## src/rtl/seg_share_arbiter.sv

```systemverilog
// Round-robin share of one registered hex-to-7-segment display among three requesters.
// Optional build macro SEG_ACTIVE_LOW_EN inverts every seg value for common-anode displays.
module seg_share_arbiter #(
    parameter int HOLD_CYCLES = 8,
    parameter int CNT_W       = 8
) (
    input  logic       clk,
    input  logic       rst_n,
    input  logic [2:0] req,
    input  logic [3:0] val0,
    input  logic [3:0] val1,
    input  logic [3:0] val2,
    output logic [6:0] seg,
    output logic [2:0] gnt,
    output logic       busy,
    output logic       done
);

    typedef enum logic [1:0] {IDLE, SHOW, GAP} state_t;

`ifdef SEG_ACTIVE_LOW_EN
    localparam logic [6:0] SEG_BLANK = 7'h7F;
`else
    localparam logic [6:0] SEG_BLANK = 7'h00;
`endif

    localparam logic [CNT_W-1:0] CNT_LOAD = CNT_W'(HOLD_CYCLES - 1);

    state_t           state;
    logic [1:0]       rr_last;
    logic [CNT_W-1:0] cnt;
    logic [1:0]       c1, c2;
    logic [1:0]       win;
    logic             win_vld;
    logic [3:0]       win_val;
    logic [2:0]       win_oh;

    function automatic logic [6:0] hex2seg(input logic [3:0] v);
        logic [6:0] s;
        case (v)
            4'h0: s = 7'h3F;  4'h1: s = 7'h06;  4'h2: s = 7'h5B;  4'h3: s = 7'h4F;
            4'h4: s = 7'h66;  4'h5: s = 7'h6D;  4'h6: s = 7'h7D;  4'h7: s = 7'h07;
            4'h8: s = 7'h7F;  4'h9: s = 7'h6F;  4'hA: s = 7'h77;  4'hB: s = 7'h7C;
            4'hC: s = 7'h39;  4'hD: s = 7'h5E;  4'hE: s = 7'h79;  default: s = 7'h71;
        endcase
`ifdef SEG_ACTIVE_LOW_EN
        return ~s;
`else
        return s;
`endif
    endfunction

    function automatic logic [1:0] next_idx(input logic [1:0] i);
        return (i == 2'd2) ? 2'd0 : i + 2'd1;
    endfunction

    // Search order rr_last+1, rr_last+2, rr_last (mod 3)
    always_comb begin
        c1      = next_idx(rr_last);
        c2      = next_idx(c1);
        win     = 2'd0;
        win_vld = 1'b0;
        if (req[c1]) begin
            win = c1;  win_vld = 1'b1;
        end else if (req[c2]) begin
            win = c2;  win_vld = 1'b1;
        end else if (req[rr_last]) begin
            win = rr_last;  win_vld = 1'b1;
        end
        case (win)
            2'd0:    win_val = val0;
            2'd1:    win_val = val1;
            default: win_val = val2;
        endcase
        win_oh = 3'b001 << win;
    end

    always_ff @(posedge clk or negedge rst_n) begin
        if (!rst_n) begin
            state   <= IDLE;
            rr_last <= 2'd2;
            cnt     <= '0;
            seg     <= SEG_BLANK;
            gnt     <= 3'b000;
            busy    <= 1'b0;
            done    <= 1'b0;
        end else begin
            case (state)
                IDLE: begin
                    seg  <= SEG_BLANK;
                    gnt  <= 3'b000;
                    busy <= 1'b0;
                    done <= 1'b0;
                    if (win_vld) begin
                        seg     <= hex2seg(win_val);
                        gnt     <= win_oh;
                        busy    <= 1'b1;
                        cnt     <= CNT_LOAD;
                        rr_last <= win;
                        state   <= SHOW;
                    end
                end
                SHOW: begin
                    // gnt is one-hot of the current owner, so this tests req[owner]
                    if (cnt == '0 || (req & gnt) == 3'b000) begin
                        seg   <= SEG_BLANK;
                        gnt   <= 3'b000;
                        done  <= 1'b1;
                        state <= GAP;
                    end else begin
                        cnt <= cnt - 1'b1;
                    end
                end
                GAP: begin
                    done  <= 1'b0;
                    busy  <= 1'b0;
                    state <= IDLE;
                end
                default: state <= IDLE;
            endcase
        end
    end

endmodule

```

## config.mk

```make
export PLATFORM = asap7
export DESIGN_NAME = seg_share_arbiter
export DESIGN_NICKNAME = d
export VERILOG_FILES = /design/src/rtl/seg_share_arbiter.sv
export SDC_FILE = /design/constraint.sdc
export NUM_CORES = 1
export LEC_CHECK = 0
export ABC_AREA = 1
export BUFFER_PORTS_ARGS = -buffer_cell BUFx3_ASAP7_75t_R
export CAP_MARGIN = 5
export CORE_ASPECT_RATIO = 1.2
export CORE_MARGIN = 1
export CORE_UTILIZATION = 40
export CORNER = BC
export DETAILED_ROUTE_END_ITERATION = 10
export HOLD_SLACK_MARGIN = 10.0
export PLACE_DENSITY_LB_ADDON = 0.08
export RECOVER_POWER = 25
export SLEW_MARGIN = 10
export SYNTH_ARGS = -nofsm -noshare
export SYNTH_HDL_FRONTEND = slang
export SYNTH_SLANG_ARGS = --single-unit
```

## constraint.sdc

```tcl
# times in ps, capacitances in fF
create_clock -name clk -period 650 [get_ports clk]
set_input_delay 32.5 -clock clk [delete_from_list [all_inputs] [get_ports clk]]
set_output_delay 32.5 -clock clk [all_outputs]
set_load 0.5 [all_outputs]
```

==> impl_metrics.tcl, run 1 <==
set metrics [dict create \
    status "complete, no violations" \
    rsz0062_at_grt "no" \
    cts_tree "built" \
    wl_per_cell_um 1.46 \
    grt_max_degree 18 \
    crit_required_ps 675 \
    synthToLayoutAreaGrowth_pct 22.5 \
    htree_levels 1 \
    grt_pass1_wl_um 806 \
    drt-m2-wl_um 173 \
    root_buffer "BUFx2" \
    relSlewSlack 0.784 \
    dieArea_um2 99.1 \
    insertion_delay_ps 37 \
    power_w 0.000376 \
    start_kind "flip-flop" \
    antenna_cells 0 \
    setup-tns-final_ps 0 \
    fin_skew_ps 3.32 \
    route.detailed.drc 0 \
    rows 31 \
    ios 29 \
    crit_type "reg -> reg" \
    viasPerCell 5.70 \
    syn_inst 198 \
    critPathCapture "seg[6]$_DFFE_PN0P_" \
    clock.fmax_mhz 3620 \
    worst_pin_slew_ps 69.2 \
    cts.sinks 24 \
    gp_congestion 0.533 \
    fillers 375 \
    die_x_um 9.26 \
    cp.arrival_ps 301 \
    vias 1808 \
    dr.pass1.iters 3 \
    fin_crit_sh 0.426 \
    yosys_warnings 1 \
    clockBufferDepth 2 \
    whs_ps 24.5 \
    hold_path.class "in -> async" \
    post-route-min-period_ps 277 \
    yosysSeqAreaShare 0.360 \
    hold_viol 0 \
    r2r_end "seg[6]$_DFFE_PN0P_" \
    synth_area_um2 25.3 \
    r2r_start "rr_last[1]$_DFFE_PN1P_" \
    drive_gt1_frac 0.251 \
    core_area_um2 60.1 \
    cp-startpoint "rr_last[1]$_DFFE_PN1P_" \
    grt-ovfl-total 0 \
    hpwl_um 366 \
    avgSynthCellArea_um2 0.128 \
    crit_fanout 7 \
    cts_buffers 3 \
    nNetsFinal 273 \
    grt_pass1_vias 1849 \
    power.leakage_nw 14.7 \
    power_density_mw_per_mm2 12100 \
    rr_worst_depth 12 \
    slew_viol_final 0 \
    multiInputGateArea_um2 13.9 \
    cts_resized 0 \
    regArea_um2 9.10 \
    grt_usage 0.0623 \
    clk_pin_slew_ps 30 \
    ant_nets 0 \
    die_y_um 10.7 \
    crit_path_end_kind "flip-flop" \
    post_cts.repair.setup_buffers 0 \
    synth-seq-cells 24 \
    drt_iter0_markers 17 \
    finalSetupViolCount 0 \
    ir_worst_vdd_mv 2.19 \
    io_buffers 28 \
    wl_m4_um 22 \
    final_core_util 0.515 \
    maxCapViolations 0 \
    wl_um 462 \
    initial_utilization 0.421 \
    ys_types 26 \
    r2r_setup_slack_ps 373 \
    wl_m3_um 243 \
]
metrics by stage:
stage | setup slack [ps] | cell area, µm² | std cells
2_1_floorplan | 402 | 26.3 | 221
3_3_place_gp | 378 | 30.3 | 309
3_5_place_dp | 380 | 30.3 | 309
4_1_cts | 375 | 31.0 | 317
5_1_grt | 360 | 31.0 | 317
6_report | 373 | 31.0 | 317
logic make-up (layout without fill, tap and decap cells):
kind of cell              after synthesis  count (layout)  synth area share
and+or+nand+nor                        65              65             0.264
xor gates and xnor gates                1               1           0.00634
AOI/OAI and AO/OA                      62              62             0.277
buffers and inverters                  45              79            0.0905
DFF                                    24              24             0.360
other                                   1              24           0.00173
metal layers:
layer,global-route usage,part of all wire,up-vias
M5,0.0227,0.048,0
M6,0,0,0
M7,0,0,-
M2,0.128,0.37,999
M1,-,-,721
M4,0.0135,0.048,27
M3,0.137,0.53,61
synthesized netlist by cell type, drive strengths merged:
cell type | count | area share
OA221 | 1 | 0.0092
OAI22 | 2 | 0.012
AOI211 | 1 | 0.0069
OAI21 | 23 | 0.11
AO21 | 15 | 0.052
OA21 | 2 | 0.0081
DFFASRHQN | 24 | 0.36
NAND2 | 38 | 0.16
AO32 | 3 | 0.014
XOR2 | 1 | 0.0063
AND4 | 1 | 0.0040
AOI21 | 14 | 0.065
AND2 | 3 | 0.010
AO22 | 1 | 0.0052
TIEHI | 1 | 0.0017
AND3 | 5 | 0.017
INV | 43 | 0.081
BUF | 2 | 0.0092
NAND3 | 3 | 0.019
NOR2 | 15 | 0.057
power breakdown:
| group | switching, W | internal [W] | leakage, nW |
|---|---|---|---|
| registers | 0.0000169 | 0.0000773 | 2.67 |
| logic | 0.000159 | 0.0000914 | 11.8 |
| clock network | 0.0000176 | 0.0000133 | 0.283 |
| total | 0.000194 | 0.000182 | 14.7 |
worst min-delay path by stage:
stage | start | to | slack (ps) | depth (start not counted)
after floorplan | rst_n | rr_last[1]$_DFFE_PN1P_ | 7 | 0
after global placement | seg[4]$_DFFE_PN0P_ | seg[4]$_DFFE_PN0P_ | 38 | 1
after detailed placement | seg[4]$_DFFE_PN0P_ | seg[4]$_DFFE_PN0P_ | 39 | 1
after CTS | rst_n | seg[0]$_DFFE_PN0P_ | 20 | 4
after global routing | req[1] | gnt[0]$_DFFE_PN0P_ | 24 | 3
final | rst_n | gnt[0]$_DFFE_PN0P_ | 25 | 4
what timing repair did:
item / in CTS / in global routing
hold endpoints to repair: 24 / 0
setup endpoints to repair: 0 / 0
hold buffers: 4 / 0
layout make-up:
class	instances	share of cell area
inverter	43	0.0664
tap	62	0.0584
sequential	24	0.294
multi-input combinational	128	0.447
timing repair buffer	32	0.0880
clock buffer	4	0.0127
tie	24	0.0339
cells in the final DEF, fill, tap and decap left out, types with 2 or more instances in the layout:
cell type    Yosys  final
NOR2x1          13     13
TIEHIx1          1     24
INVx1           35     35
NAND2x1         27     27
AND3x1           5      5
OAI21x1         23     23
AND2x2           3      3
BUFx3            1     27
BUFx2            0      8
NOR2x2           2      2
NAND3x1          3      3
OA21x2           2      2
AO32x1           3      3
AOI21x1         14     14
INVx2            5      5
OAI22x1          2      2
AO21x1          15     15
NAND2x2         11     11
DFFASRHQNx1     24     24
INVx3            2      2
flip-flops by register name, summed over array words and instances, names as in the netlist:
register and cells:
busy 1, done 1, seg 7, rr_last 2, cnt 8, gnt 3, state 2
worst max-delay path: stages, from the launching register on:
cell and delay [ps]:
DFFASRHQNx1 72, INVx3 19, NAND2x2 14, OAI21x1 13, OAI21x1 19, NAND2x1 16, OAI21x1 15, NOR2x2 19
INVx2 18, NOR2x1 15, NAND2x1 17, OAI21x1 10, OAI21x1 12
(Power assumes the default switching activity.)
==> inputs of run 2 (changes only) <==
Settings changed: ABC_AREA 1 to 0.
Clock period 650 ps to 270 ps, I/O delays scaled along.
==> impl_metrics.tcl, run 2 <==
set metrics [dict create \
    critical_path.top_delay_family "compound AO/OA/AOI/OAI gates" \
    ys.flop_type "DFFASRHQNx1" \
    die_y_um 10.0 \
    start_kind "flip-flop" \
    wl_per_cell_um 1.66 \
    cp.buffers_inverters 0 \
    cp_slowest_cell "DFFASRHQNx1" \
    worst_pin_slew_ps 79.1 \
    cts_resized 0 \
    ctsHoldBuffers 4 \
    status "complete, no violations" \
    regMostFlops "cnt" \
    ios 29 \
    cp_cell_sequence "NAND2x1, AOI21x1, AO32x1, AO21x1, OA211x2, AO22x2, AOI21x1" \
    cts.sinks 24 \
    largest_reg_flops 8 \
    htree_levels 1 \
    avgSynthCellArea_um2 0.137 \
    synthArstFlopShare 1.00 \
    power.leakage_nw 12.2 \
    grtUsagem3 0.139 \
    wl_um 446 \
    rsz0062_at_grt "no" \
    drt_iter0_markers 44 \
    die_x_um 8.68 \
    grt_max_degree 25 \
    setup-tns-final_ps 0 \
    cts_tree "built" \
    fin_skew_ps 3.60 \
    nNetsFinal 230 \
    initial_utilization 0.412 \
    multiInputGateArea_um2 10.6 \
    clockBufferDepth 2 \
    hold_path.class "in -> reg" \
    gp_congestion 0.500 \
    fillers 291 \
    grt-ovfl-total 0 \
    grt_pass1_wl_um 718 \
    hpwl_um 342 \
    post-route-min-period_ps 253 \
    route.detailed.drc 0 \
    clock.fmax_mhz 3950 \
    ys_types 31 \
    synthToLayoutAreaGrowth_pct 24.6 \
    drive_gt1_frac 0.289 \
    yosysSeqAreaShare 0.425 \
    cts_buffers 3 \
    core_area_um2 52.0 \
    crit_fanout 11 \
    viasPerCell 6.35 \
    grt_usage 0.0642 \
    synth_area_um2 21.4 \
    post_cts.repair.setup_buffers 0 \
    clk_pin_slew_ps 29 \
    yosysTopAreaCellShare 0.425 \
    synth-seq-cells 24 \
    yosys.area.top_type "DFFASRHQNx1" \
    insertion_delay_ps 36 \
    yosys_warnings 1 \
    m2_usage 0.126 \
    crit_top_cell "AOI21x1" \
    reg_top3 "cnt x8, seg x7, gnt x3" \
    antenna_cells 0 \
    crit_type "reg -> reg" \
    fin_crit_sh 0.937 \
    grt_pass1_vias 1603 \
    relSlewSlack 0.753 \
    synth.most_common_cell "DFFASRHQNx1" \
    cp.arrival_ps 276 \
    layout_commonest_cell "BUFx3" \
    hold_viol 0 \
    slowest_delay_ps 61 \
    final_cell_mix "BUFx3 (30), DFFASRHQNx1 (24), TIEHIx1 (24)" \
    dieArea_um2 86.9 \
    maxCapViolations 0 \
    grt_busiest_layer "M3" \
    rows 29 \
    syn_inst 156 \
    yosys-top-cells-area "DFFASRHQNx1 (42%), AO21x1 (7.8%), AO32x1 (6.0%)" \
    whs_ps 14.9 \
    slew_viol_final 0 \
    vias 1707 \
    ant_nets 0 \
    io_buffers 28 \
    ir_worst_vdd_mv 3.63 \
    synth_commonest_cells "DFFASRHQNx1 (24), INVx1 (23), AO21x1 (19)" \
    power_density_mw_per_mm2 25100 \
    root_buffer "BUFx2" \
    dr.pass1.iters 2 \
    finalSetupViolCount 0 \
    crit_path_end_kind "flip-flop" \
    crit_required_ps 293 \
    grtUsagem4 0.0248 \
    regArea_um2 9.10 \
]
==> run 2: metrics by stage <==
| stage | instance area, µm² | setup slack, ps | instances | utilization | power (W) |
|---|---|---|---|---|---|
| 2_1_floorplan | 22.4 | 42.6 | 179 | - | 0.000538 |
| 3_3_place_gp | 26.1 | 30.0 | 261 | 0.502 | 0.000612 |
| 3_5_place_dp | 26.1 | 23.7 | 261 | 0.502 | 0.000619 |
| 4_1_cts | 26.6 | 17.9 | 268 | 0.512 | 0.000673 |
| 5_1_grt | 26.7 | 12.1 | 269 | 0.513 | 0.000697 |
| 6_report | 26.7 | 17.0 | 269 | 0.513 | 0.000670 |
==> run 2: cell type report <==
class	instances	share of cell area
timing repair buffer	36	0.115
inverter	23	0.0377
multi-input combinational	101	0.396
tap	58	0.0634
clock buffer	3	0.00819
sequential	24	0.341
tie	24	0.0393
==> run 2: cell families (layout without fill, tap and decap cells) <==
kind of cell    after synthesis  in the layout  synth area share
compound gates               59             59             0.300
simple gates                 40             40             0.180
buf+inv                      30             62            0.0796
flops                        24             24             0.425
fa+ha+maj                     1              1           0.00613
other cells                   1             24           0.00204
xor+xnor                      1              1           0.00749
==> run 2: path summary, 6_finish.rpt <==
check	start	endpoint	slack [ps]	cells past startpoint
worst max-delay path	rr_last[1]$_DFFE_PN1P_	seg[0]$_DFFE_PN0P_	17	7
worst max register to register	rr_last[1]$_DFFE_PN1P_	seg[0]$_DFFE_PN0P_	17	7
worst min-delay path	req[1]	gnt[0]$_DFFE_PN0P_	15	5
max in group asynchronous	rst_n	rr_last[1]$_DFFE_PN1P_	211	4
min in group asynchronous	rst_n	cnt[4]$_DFFE_PN0P_	19	4
worst min register to register	cnt[7]$_DFFE_PN0P_	cnt[7]$_DFFE_PN0P_	39	1
==> run 2: tightest hold or removal path, stage by stage <==
cell,delay (ps)
BUFx3,10
AO21x1,13
NAND2x1,5
AND4x1,12
AO21x1,13
==> run 2: power breakdown <==
group	internal (W)	switching (W)
combinational	0.000191	0.000215
clock	0.0000153	0.0000390
sequential	0.000182	0.0000272
==> run 2: metal layers <==
layer,vias to the layer above,wire length (µm)
M1,653,-
M2,949,162
M3,90,231
M4,15,38
M5,0,13
M6,0,0
M7,-,0
==> inputs of run 3 (changes only) <==
Settings changed: CTS_BUF_LIST from default to BUFx2_ASAP7_75t_R BUFx4_ASAP7_75t_R BUFx8_ASAP7_75t_R, HOLD_SLACK_MARGIN 10.0 to 3.0.
==> impl_metrics.tcl, run 3 (synthesis gave the netlist of run 2 again) <==
set metrics [dict create \
    status "complete, no violations" \
    post-route-min-period_ps 252 \
    whs_ps 7.01 \
    crit_required_ps 293 \
    hold_path.class "in -> async" \
    finalSetupViolCount 0 \
    relSlewSlack 0.753 \
    cp-startpoint "rr_last[1]$_DFFE_PN1P_" \
    r2r_start "rr_last[1]$_DFFE_PN1P_" \
    cts_buffers 3 \
    grt_usage 0.0639 \
    reg_top3 "cnt x8, seg x7, gnt x3" \
    ir_worst_vdd_mv 3.60 \
    rr_worst_depth 7 \
    die_y_um 10.0 \
    maxCapViolations 0 \
    regMostFlops "cnt" \
    r2r_end "seg[0]$_DFFE_PN0P_" \
    dieArea_um2 86.9 \
    hpwl_um 342 \
    critPathCapture "seg[0]$_DFFE_PN0P_" \
    cts_resized 0 \
    crit_type "reg -> reg" \
    crit_fanout 11 \
    die_x_um 8.68 \
    clk_pin_slew_ps 30 \
    ant_nets 0 \
    layout_commonest_cell "BUFx3" \
    ios 29 \
    htree_levels 1 \
    r2r_setup_slack_ps 18 \
    synthToLayoutAreaGrowth_pct 24.0 \
    antenna_cells 0 \
    crit_path_end_kind "flip-flop" \
    nNetsFinal 228 \
    setup-tns-final_ps 0 \
    root_buffer "BUFx2" \
    dr.pass1.iters 2 \
    hold_viol 0 \
    grt_max_degree 25 \
    grt_pass1_wl_um 714 \
    grt_pass1_vias 1597 \
    worst_pin_slew_ps 78.9 \
    cts.sinks 24 \
    wl_um 445 \
    power_w 0.000669 \
    io_buffers 28 \
    route.detailed.drc 0 \
    cp.arrival_ps 275 \
    drive_gt1_frac 0.282 \
    cts_tree "built" \
    rsz0062_at_grt "no" \
    vias 1701 \
    worst_slack_ps 17.5 \
    final_cell_mix "BUFx3 (30), DFFASRHQNx1 (24), TIEHIx1 (24)" \
    grt-ovfl-total 0 \
    drt_iter0_markers 39 \
    wl_per_cell_um 1.67 \
    clock.fmax_mhz 3960 \
    core_area_um2 52.0 \
    largest_reg_flops 8 \
    initial_utilization 0.412 \
    fin_crit_sh 0.935 \
    power.leakage_nw 12.1 \
    insertion_delay_ps 36 \
    rows 29 \
    slew_viol_final 0 \
    gp_congestion 0.500 \
    fin_skew_ps 3.71 \
    clockBufferDepth 2 \
    final_core_util 0.511 \
    viasPerCell 6.37 \
    power_density_mw_per_mm2 25200 \
    start_kind "flip-flop" \
    dp_slack_ps 23.7 \
]
run 3: cell types whose count changed in the layout (fill, tap and decap cells not counted), sizes merged:
cell,delta
BUF,-2
run 3: report_power, final:
| group | internal (W) | switching [W] | total, W |
|---|---|---|---|
| Sequential | 0.000182 | 0.0000272 | 0.000209 |
| Clock | 0.0000153 | 0.0000393 | 0.0000547 |
| Combinational | 0.000191 | 0.000215 | 0.000406 |
run 3: layout make-up:
class                   instances  area, µm²
flip-flops and latches         24       9.10
multi-input cells             101       10.6
well taps                      58       1.69
tie cells                      24       1.05
clock buffers                   3      0.219
fillers                       293       25.5
repair buffers                 34       2.92
inverters                      23       1.01
run 3: timing repair:
action,4_1_cts,5_1_grt
setup buffers,0,0
hold endpoints to repair,25,0
hold buffers,3,0
run 3: metal layers:
layer	up-vias	routed length, µm	track usage	share of wire
M5	0	13	0.0214	0.029
M1	649	-	-	-
M4	15	38	0.0248	0.085
M2	938	162	0.125	0.36
M6	0	0	0	0
M3	99	231	0.139	0.52
M7	-	0	0	0
run 3: worst min-delay path by stage:
stage | endpoint | cells after the start
after global placement | cnt[3]$_DFFE_PN0P_ | 1
after CTS | cnt[4]$_DFFE_PN0P_ | 3
final | cnt[4]$_DFFE_PN0P_ | 3
after floorplan | rr_last[1]$_DFFE_PN1P_ | 0
after global routing | cnt[4]$_DFFE_PN0P_ | 3
after detailed placement | cnt[4]$_DFFE_PN0P_ | 1
run 3: worst max-delay path, cell delays in order (launching register included):
cell and delay, ps:
DFFASRHQNx1 61, NAND2x1 17, AOI21x1 19, AO32x1 31, AO21x1 39, OA211x2 42
AO22x2 20, AOI21x1 9
run 3: metrics by stage:
stage          instance area (µm²)  instances
6_report                      26.6        267
5_1_grt                       26.6        267
4_1_cts                       26.6        267
3_5_place_dp                  26.1        261
3_3_place_gp                  26.1        261
2_1_floorplan                 22.4        179
